$ cat src/rtl/rst_release_seq.sv
// rst_release_seq
//
// Reset controller for the rest of the design.
// - The raw board reset asserts asynchronously and is released synchronously to clk.
// - After a stretch period, NUM_OUT downstream reset domains are released one at a
//   time, in order, with bit 0 released first.
// - A synchronous soft-reset request re-runs the release sequence. It does not
//   touch the synchronized reset.
//
// Ports
//   clk            in   1        clock, rising edge
//   rst_n          in   1        asynchronous active-low reset
//   sw_rst_req_i   in   1        soft-reset request, level-sampled on clk
//   rst_sync_n_o   out  1        rst_n, async-assert / sync-deassert
//   rst_seq_n_o    out  NUM_OUT  sequenced active-low resets, bit 0 first
//   busy_o         out  1        high while any rst_seq_n_o bit is low
//   rst_evt_cnt_o  out  8        accepted soft-reset count, saturating
//                                (only when RST_SEQ_EVT_CNT_EN is defined)
//
// Optional feature macro: RST_SEQ_EVT_CNT_EN

module rst_release_seq #(
    parameter int SYNC_STAGES    = 2,
    parameter int STRETCH_CYCLES = 16,
    parameter int GAP_CYCLES     = 4,
    parameter int NUM_OUT        = 3
) (
    input  logic               clk,
    input  logic               rst_n,
    input  logic               sw_rst_req_i,
    output logic               rst_sync_n_o,
    output logic [NUM_OUT-1:0] rst_seq_n_o,
    output logic               busy_o
`ifdef RST_SEQ_EVT_CNT_EN
    ,
    output logic [7:0]         rst_evt_cnt_o
`endif
);

    localparam int MAX_CNT = (STRETCH_CYCLES > GAP_CYCLES) ? STRETCH_CYCLES : GAP_CYCLES;
    localparam int CW      = $clog2(MAX_CNT + 1);
    localparam int IW      = (NUM_OUT > 1) ? $clog2(NUM_OUT) : 1;

    typedef enum logic [1:0] {
        ST_SYNC,
        ST_STRETCH,
        ST_RELEASE,
        ST_DONE
    } state_t;

    state_t             state_q;
    logic [CW-1:0]      cnt_q;
    logic [IW-1:0]      idx_q;
    logic [NUM_OUT-1:0] seq_q;
    logic               busy_q;
    logic [SYNC_STAGES-1:0] sync_q;
    logic               soft_acc;

    // Reset synchronizer: ones shift in from the bottom.
    // The top flop is the synchronized reset.
    always_ff @(posedge clk or negedge rst_n) begin
        if (!rst_n) begin
            sync_q <= '0;
        end else begin
            sync_q <= {sync_q[SYNC_STAGES-2:0], 1'b1};
        end
    end

    assign rst_sync_n_o = sync_q[SYNC_STAGES-1];

    // The FSM ignores soft requests until the synchronized reset has been released.
    assign soft_acc = sw_rst_req_i && (state_q != ST_SYNC);

    // Release sequencer.
    // SYNC leaves on the same edge that loads a 1 into the top synchronizer flop.
    // From that edge and from a soft-reset edge, cnt starts at 1 and bit 0 is
    // released when cnt equals STRETCH_CYCLES. Both paths therefore place bit 0
    // STRETCH_CYCLES edges after the point where the stretch starts.
    always_ff @(posedge clk or negedge rst_n) begin
        if (!rst_n) begin
            state_q <= ST_SYNC;
            cnt_q   <= '0;
            idx_q   <= '0;
            seq_q   <= '0;
            busy_q  <= 1'b1;
        end else if (soft_acc) begin
            state_q <= ST_STRETCH;
            cnt_q   <= CW'(1);
            idx_q   <= '0;
            seq_q   <= '0;
            busy_q  <= 1'b1;
        end else begin
            case (state_q)
                ST_SYNC: begin
                    if (sync_q[SYNC_STAGES-2]) begin
                        state_q <= ST_STRETCH;
                        cnt_q   <= CW'(1);
                    end
                end
                ST_STRETCH: begin
                    if (cnt_q == CW'(STRETCH_CYCLES)) begin
                        seq_q[0] <= 1'b1;
                        cnt_q    <= '0;
                        if (NUM_OUT == 1) begin
                            state_q <= ST_DONE;
                            busy_q  <= 1'b0;
                        end else begin
                            state_q <= ST_RELEASE;
                            idx_q   <= IW'(1);
                        end
                    end else begin
                        cnt_q <= cnt_q + CW'(1);
                    end
                end
                ST_RELEASE: begin
                    if (cnt_q == CW'(GAP_CYCLES - 1)) begin
                        seq_q[idx_q] <= 1'b1;
                        cnt_q        <= '0;
                        if (idx_q == IW'(NUM_OUT - 1)) begin
                            state_q <= ST_DONE;
                            busy_q  <= 1'b0;
                        end else begin
                            idx_q <= idx_q + IW'(1);
                        end
                    end else begin
                        cnt_q <= cnt_q + CW'(1);
                    end
                end
                ST_DONE: begin
                    state_q <= ST_DONE;
                end
                default: begin
                    state_q <= ST_SYNC;
                end
            endcase
        end
    end

    assign rst_seq_n_o = seq_q;
    assign busy_o      = busy_q;

`ifdef RST_SEQ_EVT_CNT_EN
    logic       acc_q;
    logic [7:0] evt_q;

    // A request held high over several edges counts only once.
    // The counter increments only on a rising edge of the accepted request.
    always_ff @(posedge clk or negedge rst_n) begin
        if (!rst_n) begin
            acc_q <= 1'b0;
            evt_q <= '0;
        end else begin
            acc_q <= soft_acc;
            if (soft_acc && !acc_q && (evt_q != 8'hFF)) begin
                evt_q <= evt_q + 8'd1;
            end
        end
    end

    assign rst_evt_cnt_o = evt_q;
`endif

endmodule

$ cat config.mk
export PLATFORM = asap7
export DESIGN_NAME = rst_release_seq
export DESIGN_NICKNAME = d
export VERILOG_FILES = /design/src/rtl/rst_release_seq.sv
export SDC_FILE = /design/constraint.sdc
export NUM_CORES = 1
export LEC_CHECK = 0
export ABC_AREA = 1
export BUFFER_PORTS_ARGS = -buffer_cell BUFx2_ASAP7_75t_R
export CAP_MARGIN = 30
export CORE_MARGIN = 1.2
export CORE_UTILIZATION = 35
export CORNER = TC
export DETAILED_ROUTE_END_ITERATION = 10
export PLACE_DENSITY = 0.64
export SLEW_MARGIN = 10
export SYNTH_ARGS = -nofsm -noshare
export SYNTH_HDL_FRONTEND = slang
export SYNTH_SLANG_ARGS = --single-unit
$ cat constraint.sdc
# times in ps, capacitances in fF
create_clock -name clk -period 370 [get_ports clk]
set_input_delay 18.5 -clock clk [delete_from_list [all_inputs] [get_ports clk]]
set_output_delay 18.5 -clock clk [all_outputs]
set_load 2 [all_outputs]
$ cat asap7_excerpts/config.mk
# From asap7/config.mk (excerpt)
# A value set with ?= is a default, which the design's own settings replace.
export DONT_USE_CELLS          = *x1p*_ASAP7* *xp*_ASAP7*
export DONT_USE_CELLS          += SDF* ICG*
export MIN_ROUTING_LAYER       ?= M2
export MIN_CLK_ROUTING_LAYER   ?= M4
export MAX_ROUTING_LAYER       ?= M7
$ cat asap7_excerpts/tech.lef
# From asap7/lef/asap7_tech_1x_201209.lef (excerpt)
LAYER M1
  TYPE ROUTING ;
  DIRECTION VERTICAL ;
  PITCH 0.036 ;
  WIDTH 0.018 ;
END M1
LAYER M2
  TYPE ROUTING ;
  DIRECTION HORIZONTAL ;
  WIDTH 0.018 ;
  PITCH 0.045 0.036 ;
END M2
LAYER M3
  TYPE ROUTING ;
  DIRECTION VERTICAL ;
  PITCH 0.036 ;
  WIDTH 0.018 ;
END M3
LAYER M4
  TYPE ROUTING ;
  DIRECTION HORIZONTAL ;
  PITCH 0.048 ;
  WIDTH 0.024 ;
END M4
LAYER M5
  TYPE ROUTING ;
  DIRECTION VERTICAL ;
  PITCH 0.048 ;
  WIDTH 0.024 ;
END M5
LAYER M6
  TYPE ROUTING ;
  DIRECTION HORIZONTAL ;
  PITCH 0.064 ;
  WIDTH 0.032 ;
END M6
LAYER M7
  TYPE ROUTING ;
  DIRECTION VERTICAL ;
  PITCH 0.064 ;
  WIDTH 0.032 ;
  TYPE ROUTING ;
  DIRECTION VERTICAL ;
END M7
# From asap7/lef/asap7sc7p5t_28_R_1x_220121a.lef (excerpt)
SITE asap7sc7p5t
  CLASS CORE ;
  SIZE 0.054 BY 0.270 ;
END asap7sc7p5t
$ cat asap7_excerpts/setRC.tcl
# From asap7/setRC.tcl (excerpt)
# Resistance in kohm and capacitance in fF, per um of wire. Final timing uses extracted values instead.
set_layer_rc -layer M2 -resistance 4.62311E-02 -capacitance 1.84542E-01
set_layer_rc -layer M3 -resistance 3.63251E-02 -capacitance 1.53955E-01
set_layer_rc -layer M4 -resistance 2.03083E-02 -capacitance 1.89434E-01
set_layer_rc -layer M5 -resistance 1.93005E-02 -capacitance 1.71593E-01
set_layer_rc -layer M6 -resistance 1.18619E-02 -capacitance 1.76146E-01
set_layer_rc -layer M7 -resistance 1.25311E-02 -capacitance 1.47030E-01
set_wire_rc -signal -resistance 3.23151E-02 -capacitance 1.73323E-01
set_wire_rc -clock -resistance 5.13971E-02 -capacitance 1.44549E-01
$ cat asap7_excerpts/cells.lib
/* An excerpt, not the whole library; the values are those that the flow read. It holds, for a
   selection of cell families, the type with the most total area after synthesis. It also covers
   part of the worst setup path after synthesis. Some of that path's arcs have their delay table,
   with only the index points near the path's slews and loads. Units and nominal conditions, the
   same in each file, are given once. Everything else is left out. */
/* asap7/lib/NLDM/asap7sc7p5t_INVBUF_RVT_TT_nldm_220122.lib.gz */
library (asap7sc7p5t_INVBUF_RVT_TT_nldm_211120) {
  delay_model : table_lookup;
  capacitive_load_unit (1,ff);
  leakage_power_unit : "1pW";
  time_unit : "1ps";
  voltage_unit : "1V";
  input_threshold_pct_fall : 50;
  input_threshold_pct_rise : 50;
  nom_temperature : 25;
  nom_voltage : 0.7;
  output_threshold_pct_fall : 50;
  output_threshold_pct_rise : 50;
  slew_lower_threshold_pct_fall : 10;
  slew_lower_threshold_pct_rise : 10;
  slew_upper_threshold_pct_fall : 90;
  slew_upper_threshold_pct_rise : 90;
  operating_conditions (PVT_0P7V_25C) {
    process : 1;
    temperature : 25;
    voltage : 0.7;
  }
  lu_table_template (delay_template_7x7_x1) {
    variable_1 : input_net_transition;
    variable_2 : total_output_net_capacitance;
  }
  cell (INVx1_ASAP7_75t_R) {
    area : 0.04374;
    leakage_power () {
      value : 51.1588;
    }
    pin (Y) {
      direction : output;
      function : "!A";
    }
    pin (A) {
      direction : input;
      capacitance : 0.619928;
      rise_capacitance : 0.619928;
      fall_capacitance : 0.619647;
    }
  }
  cell (INVx2_ASAP7_75t_R) {
    area : 0.05832;
    pin (Y) {
      direction : output;
      function : "!A";
      timing () {
        related_pin : "A";
        timing_sense : negative_unate;
        timing_type : combinational;
        cell_rise (delay_template_7x7_x1) {
          index_1 ("40, 80");
          index_2 ("1.44, 2.88, 5.76");
          values ( \
            "14.8689, 20.0835, 27.8112", \
            "20.0249, 27.2426, 38.1003" \
          );
        }
      }
    }
    pin (A) {
      direction : input;
      capacitance : 1.19281;
      rise_capacitance : 1.19281;
      fall_capacitance : 1.19161;
    }
  }
}
/* asap7/lib/NLDM/asap7sc7p5t_OA_RVT_TT_nldm_211120.lib.gz */
library (asap7sc7p5t_OA_RVT_TT_nldm_211120) {
  lu_table_template (delay_template_7x7_x1) {
    variable_1 : input_net_transition;
    variable_2 : total_output_net_capacitance;
  }
  cell (OAI21x1_ASAP7_75t_R) {
    area : 0.11664;
    leakage_power () {
      value : 140.085;
    }
    pin (Y) {
      direction : output;
      function : "(!A1 * !A2) + (!B)";
      timing () {
        related_pin : "A2";
        timing_sense : negative_unate;
        timing_type : combinational;
        cell_fall (delay_template_7x7_x1) {
          index_1 ("20, 40");
          index_2 ("1.44, 2.88");
          values ( \
            "13.4981, 17.8524", \
            "16.9359, 21.9755" \
          );
        }
      }
    }
    pin (A1) {
      direction : input;
      capacitance : 1.1124;
      rise_capacitance : 1.1124;
      fall_capacitance : 1.09705;
    }
    pin (A2) {
      direction : input;
      capacitance : 0.952497;
      rise_capacitance : 0.952497;
      fall_capacitance : 0.952422;
    }
    pin (B) {
      direction : input;
      capacitance : 1.25069;
      rise_capacitance : 1.24855;
      fall_capacitance : 1.25069;
    }
  }
}
/* asap7/lib/NLDM/asap7sc7p5t_SEQ_RVT_TT_nldm_220123.lib */
library (asap7sc7p5t_SEQ_RVT_TT_nldm_220123) {
  lu_table_template (delay_template_7x7) {
    variable_1 : input_net_transition;
    variable_2 : total_output_net_capacitance;
  }
  cell (DFFASRHQNx1_ASAP7_75t_R) {
    area : 0.37908;
    leakage_power () {
      value : 288.555;
    }
    pin (QN) {
      direction : output;
      function : "IQN";
      timing () {
        related_pin : "CLK";
        timing_sense : non_unate;
        timing_type : rising_edge;
        cell_fall (delay_template_7x7) {
          index_1 ("5, 10");
          index_2 ("2.88, 5.76, 11.52");
          values ( \
            "67.2161, 80.6453, 102.26", \
            "68.9454, 82.3745, 103.994" \
          );
        }
      }
    }
    pin (CLK) {
      direction : input;
      capacitance : 0.462899;
      rise_capacitance : 0.462899;
      fall_capacitance : 0.461096;
    }
    pin (D) {
      direction : input;
      capacitance : 0.561679;
      rise_capacitance : 0.561679;
      fall_capacitance : 0.558755;
    }
    pin (RESETN) {
      direction : input;
      capacitance : 0.73979;
      rise_capacitance : 0.73979;
      fall_capacitance : 0.737324;
    }
    pin (SETN) {
      direction : input;
      capacitance : 1.07945;
      rise_capacitance : 1.07724;
      fall_capacitance : 1.07945;
    }
    ff (IQN,IQNN) {
      clear : "!SETN";
      clocked_on : "CLK";
      next_state : "!D";
      preset : "!RESETN";
    }
  }
}
/* asap7/lib/NLDM/asap7sc7p5t_SIMPLE_RVT_TT_nldm_211120.lib.gz */
library (asap7sc7p5t_SIMPLE_RVT_TT_nldm_211120) {
  lu_table_template (delay_template_7x7_x1) {
    variable_1 : input_net_transition;
    variable_2 : total_output_net_capacitance;
  }
  cell (NAND2x1_ASAP7_75t_R) {
    area : 0.08748;
    leakage_power () {
      value : 91.2355;
    }
    pin (Y) {
      direction : output;
      function : "(!A) + (!B)";
    }
    pin (A) {
      direction : input;
      capacitance : 0.990183;
      rise_capacitance : 0.990183;
      fall_capacitance : 0.953971;
    }
    pin (B) {
      direction : input;
      capacitance : 0.990331;
      rise_capacitance : 0.988843;
      fall_capacitance : 0.990331;
    }
  }
  cell (NAND2x2_ASAP7_75t_R) {
    area : 0.1458;
    pin (Y) {
      direction : output;
      function : "(!A) + (!B)";
      timing () {
        related_pin : "B";
        timing_sense : negative_unate;
        timing_type : combinational;
        cell_rise (delay_template_7x7_x1) {
          index_1 ("20, 40, 80");
          index_2 ("1.44, 2.88");
          values ( \
            "13.4508, 16.9193", \
            "17.9853, 22.6464", \
            "24.4276, 30.8978" \
          );
        }
        cell_fall (delay_template_7x7_x1) {
          index_1 ("20, 40");
          index_2 ("2.88, 5.76");
          values ( \
            "13.2746, 17.8812", \
            "17.0663, 23.338" \
          );
        }
      }
    }
    pin (A) {
      direction : input;
      capacitance : 1.92205;
      rise_capacitance : 1.92205;
      fall_capacitance : 1.84754;
    }
    pin (B) {
      direction : input;
      capacitance : 2.03952;
      rise_capacitance : 2.03814;
      fall_capacitance : 2.03952;
    }
  }
  cell (NOR2x1_ASAP7_75t_R) {
    area : 0.08748;
    leakage_power () {
      value : 82.0628;
    }
    pin (Y) {
      direction : output;
      function : "(!A * !B)";
    }
    pin (A) {
      direction : input;
      capacitance : 1.00136;
      rise_capacitance : 0.963743;
      fall_capacitance : 1.00136;
    }
    pin (B) {
      direction : input;
      capacitance : 1.01718;
      rise_capacitance : 1.01718;
      fall_capacitance : 1.01471;
    }
  }
  cell (NOR2x2_ASAP7_75t_R) {
    area : 0.1458;
    pin (Y) {
      direction : output;
      function : "(!A * !B)";
      timing () {
        related_pin : "B";
        timing_sense : negative_unate;
        timing_type : combinational;
        cell_rise (delay_template_7x7_x1) {
          index_1 ("10, 20, 40");
          index_2 ("2.88, 5.76");
          values ( \
            "12.8734, 18.6496", \
            "16.01, 21.7877", \
            "20.4957, 27.949" \
          );
        }
      }
    }
    pin (A) {
      direction : input;
      capacitance : 1.93079;
      rise_capacitance : 1.86264;
      fall_capacitance : 1.93079;
    }
    pin (B) {
      direction : input;
      capacitance : 2.05083;
      rise_capacitance : 2.05083;
      fall_capacitance : 2.04352;
    }
  }
}
# The excerpt's cells in the synthesized netlist
# lib_cell count area_um2
set synth_cell_usage {}
lappend synth_cell_usage {DFFASRHQNx1 15 5.686}
lappend synth_cell_usage {NAND2x1 15 1.312}
lappend synth_cell_usage {OAI21x1 9 1.050}
lappend synth_cell_usage {INVx1 17 0.744}
lappend synth_cell_usage {NAND2x2 5 0.729}
lappend synth_cell_usage {NOR2x1 8 0.700}
lappend synth_cell_usage {NOR2x2 3 0.437}
lappend synth_cell_usage {INVx2 2 0.117}
lappend synth_cell_usage {{other types (19)} 39 4.870}
lappend synth_cell_usage {total 113 15.644}

# Slew, load and delay along the worst setup path after synthesis
# No wires, ideal clock.
dict set report synth_launch {
  path_type {register to register}
  launch_clk_at_ps 0.0
}
# lib_cell arc edges input_slew_ps fanout output_load_fF arc_delay_ps
set synth_arcs {}
lappend synth_arcs {DFFASRHQNx1 {CLK -> QN} {rise -> fall} 0.0 4 6.31 81.0}
lappend synth_arcs {INVx2 {A -> Y} {fall -> rise} 59.8 3 4.37 28.4}
lappend synth_arcs {NAND2x2 {B -> Y} {rise -> fall} 33.2 3 5.02 20.0}
lappend synth_arcs {NOR2x2 {B -> Y} {fall -> rise} 24.3 3 3.38 18.0}
lappend synth_arcs {OAI21x1 {B -> Y} {rise -> fall} 22.8 2 3.89 23.1}
lappend synth_arcs {NAND3x2 {A -> Y} {fall -> rise} 31.5 4 4.04 24.6}
lappend synth_arcs {OAI21x1 {A2 -> Y} {rise -> fall} 32.8 1 2.04 17.7}
lappend synth_arcs {NAND2x2 {B -> Y} {fall -> rise} 21.5 1 0.56 11.6}
dict set report synth_capture {
  arrival_ps 224.5
  required_ps 348.6
  path_slack_ps 124.2
}

==> results.py <==
metrics = {
    "clock_tree": {
        "cts_buffer_depth": 2,
        "cts_resized": 0,
        "cts_num_sinks": 15,
        "htreeDepth": 1,
        "root_buffer": "BUFx2",
        "cts_setup_buffers": 0,
        "cts_tree": "done",
        "cts_buffers": 3,
        "path_clk_slew_ps": 28,
        "insertion_delay_ps": 44,
    },
    "routing": {
        "dr_wl_m4_um": 12,
        "wirelength_um": 238,
        "drtIter0Drc": 10,
        "m2Wirelength_um": 91,
        "vias": 944,
        "vias_per_cell": 5.05,
        "wl_per_cell_um": 1.27,
        "dr.pass1.iters": 2,
        "dr_wl_m3_um": 125,
        "ant_nets": 0,
        "drc": 0,
    },
    "synth": {
        "yosys_warnings": 1,
        "synth_top_area_cell": "DFFASRHQNx1",
        "avgSynthCellArea_um2": 0.138,
        "synth_xor_area_frac": 0.0205,
        "synthDistinctLibCells": 27,
        "synth_area_leaders": "DFFASRHQNx1 (36%), NAND2x1 (8.4%), OAI21x1 (6.7%)",
        "synth_comb_area_leader": "simple AND/OR/NAND/NOR gates",
        "synthAdderAreaFrac": 0,
        "ys_seq_area_frac": 0.363,
        "synth-compound-area-share": 0.188,
        "synthSimpleGateAreaFrac": 0.323,
        "synthCells": 113,
        "synth_seq_cells": 15,
        "synthesis.area_um2": 15.6,
        "yosysTopAreaCellShare": 0.363,
    },
    "sta": {
        "fin_crit_sh": 0.730,
        "clock.fmax_mhz": 3700,
        "slew_viol_final": 0,
        "fin_skew_ps": 3.53,
        "hold_violations": 0,
        "tightest_slew_ps": 101,
        "rsz0062_at_grt": "false",
        "post-route-min-period_ps": 270,
        "setup_tns_ps": 0,
        "setup_viol": 0,
        "slew_headroom": 0.683,
    },
    "placement": {
        "place_hpwl_um": 198,
        "place.port_buffers": 7,
        "place_congestion": 0.477,
    },
    "critical_path": {
        "required_ps": 398,
        "max_stage_delay_ps": 103,
        "crit_type": "flip-flop to flip-flop",
        "end_kind": "flip-flop",
        "slowest_stage": "DFFASRHQNx1",
        "worstPathArrival_ps": 298,
        "cp_cell_sequence": "NAND2x2 -> INVx4 -> NAND2x2 -> OA21x2 -> OR2x2 -> OA21x2",
        "critPathMaxFanout": 8,
        "cpLargestDelayFamily": "flip-flops",
        "cp_num_buf_inv": 1,
        "start_kind": "flip-flop",
    },
    "floorplan": {
        "die-area_um2": 82.5,
        "die_x_um": 9.09,
        "die_h_um": 9.09,
        "io_pins": 8,
        "initial_core_util": 0.363,
        "rows": 24,
        "core-area_um2": 43.0,
    },
    "pwr": {
        "swShare": 0.503,
        "p_sw_mw": 0.129,
        "vdd_ir_drop_max_v": 0.00240,
        "pwr_density_cell_nw_per_um2": 14200,
        "pwr-share-clk": 0.104,
        "comb_power_share": 0.581,
        "p_int_mw": 0.128,
        "seq_power_share": 0.315,
        "p_leak_nw": 11.5,
    },
    "global_route": {
        "grt_usage": 0.0414,
        "grt_max_degree": 15,
        "grt_pass1_vias": 895,
        "grt_pass1_wl_um": 411,
        "grt_overflow": 0,
    },
    "run": {
        "max_cap_violations": 0,
    },
    "finish": {
        "final_nets": 143,
        "area_growth_pct": 16.0,
        "antenna_cells": 0,
        "utilization": 0.422,
        "final_layout_size_suffix_gt1_frac": 0.288,
    },
    "run_status": {
        "status": "complete, no violations",
    },
    "hold_path": {
        "hp-class": "input port to async pin",
    },
}
==> path summary, 6_finish.rpt <==
kind,startpoint,endpoint,slack (ps),cells after the start
max,state_q[1],cnt_q[0],100,6
min,rst_n,busy_o,7,4
max reg2reg,state_q[1],cnt_q[0],100,6
min reg2reg,sync_q[0],sync_q[1],60,1
max in group asynchronous,rst_n,state_q[0],305,5
min in group clk,sw_rst_req_i,state_q[0],10,3
==> placed cells by master (no fill, tap or decap), drive strengths merged <==
| master | synthesis | routed |
|---|---|---|
| INV | 20 | 20 |
| NAND2 | 20 | 20 |
| TIEHI | 1 | 16 |
| DFFASRHQN | 15 | 15 |
| BUF | 4 | 15 |
| NOR2 | 11 | 11 |
| OAI21 | 9 | 9 |
| OA21 | 6 | 6 |
| NAND3 | 6 | 6 |
| AND2 | 4 | 4 |
| AOI21 | 4 | 4 |
| AO21 | 3 | 3 |
| OAI22 | 3 | 3 |
| NOR3 | 1 | 1 |
| AO32 | 1 | 1 |
| OR4 | 1 | 1 |
| XNOR2 | 1 | 1 |
| AND3 | 1 | 1 |
| XOR2 | 1 | 1 |
| OR2 | 1 | 1 |
==> worst reg2reg max path, delay by kind of cell (launching register included) <==
family	cells	stage delay [ps]
compound gates	2	57
buf+inv	1	14
simple gates	3	81
flops	1	103
==> Yosys cell counts (all sizes together) <==
| master | count |
|---|---|
| BUF | 4 |
| AO21 | 3 |
| OA21 | 6 |
| AND3 | 1 |
| OAI21 | 9 |
| XOR2 | 1 |
| AND2 | 4 |
| NOR3 | 1 |
| DFFASRHQN | 15 |
| XNOR2 | 1 |
| NOR2 | 11 |
| AO32 | 1 |
| OAI22 | 3 |
| OR2 | 1 |
| TIEHI | 1 |
| INV | 20 |
| NAND2 | 20 |
| AOI21 | 4 |
| OR4 | 1 |
| NAND3 | 6 |
==> power groups by stage <==
stage	combinational [mW]	clock (mW)	sequential (mW)
after floorplan	0.150	0	0.0762
after global placement	0.149	0	0.0824
after detailed placement	0.150	0	0.0827
after CTS	0.151	0.0270	0.0812
after global routing	0.159	0.0287	0.0826
final	0.149	0.0268	0.0811
==> cells by family (layout without fill, tap and decap cells) <==
logic type	after synthesis	in the layout
compound gates	26	26
xor+xnor	2	2
buf+inv	24	35
flops	15	15
other cells	1	16
simple gates	45	45
==> metal layers <==
layer / GRT usage / share of wire
M4: 0.00874 / 0.050
M5: 0.0198 / 0.042
M2: 0.0857 / 0.38
M3: 0.0860 / 0.53
M6: 0 / 0
M7: 0 / 0
==> state kept, by name, summed over array words and instances, names as in the netlist <==
| name | cells |
|---|---|
| rst_seq_n_o | 3 |
| state_q | 2 |
| cnt_q | 5 |
| idx_q | 2 |
| busy_o | 1 |
| sync_q | 2 |
==> cell type report <==
cell class | count | area, um2
flip-flops and latches | 15 | 5.69
well taps | 48 | 1.40
fillers | 219 | 24.9
clock buffers | 4 | 0.292
multi-input cells | 73 | 8.33
inverters | 20 | 0.948
repair buffers | 11 | 0.802
tie cells | 16 | 0.700
==> stage by stage <==
step / hold slack [ps] / power [mW] / cell area (um2) / std cells / worst slack [ps]
2_1_floorplan: -8.17 / 0.226 / 16.3 / 128 / 124
6_report: 6.63 / 0.257 / 18.2 / 187 / 100
5_1_grt: 6.13 / 0.270 / 18.2 / 187 / 92.0
4_1_cts: 6.56 / 0.259 / 18.2 / 187 / 101
3_5_place_dp: 28.6 / 0.233 / 17.6 / 179 / 106
3_3_place_gp: 28.8 / 0.231 / 17.6 / 179 / 110
==> timing repair <==
action                                  in CTS  in global routing
endpoints found under the hold margin       15                  0
endpoints found under the setup margin       0                  0
hold buffers                                 4                  0
No activity file was read; power rests on OpenSTA's default activity.
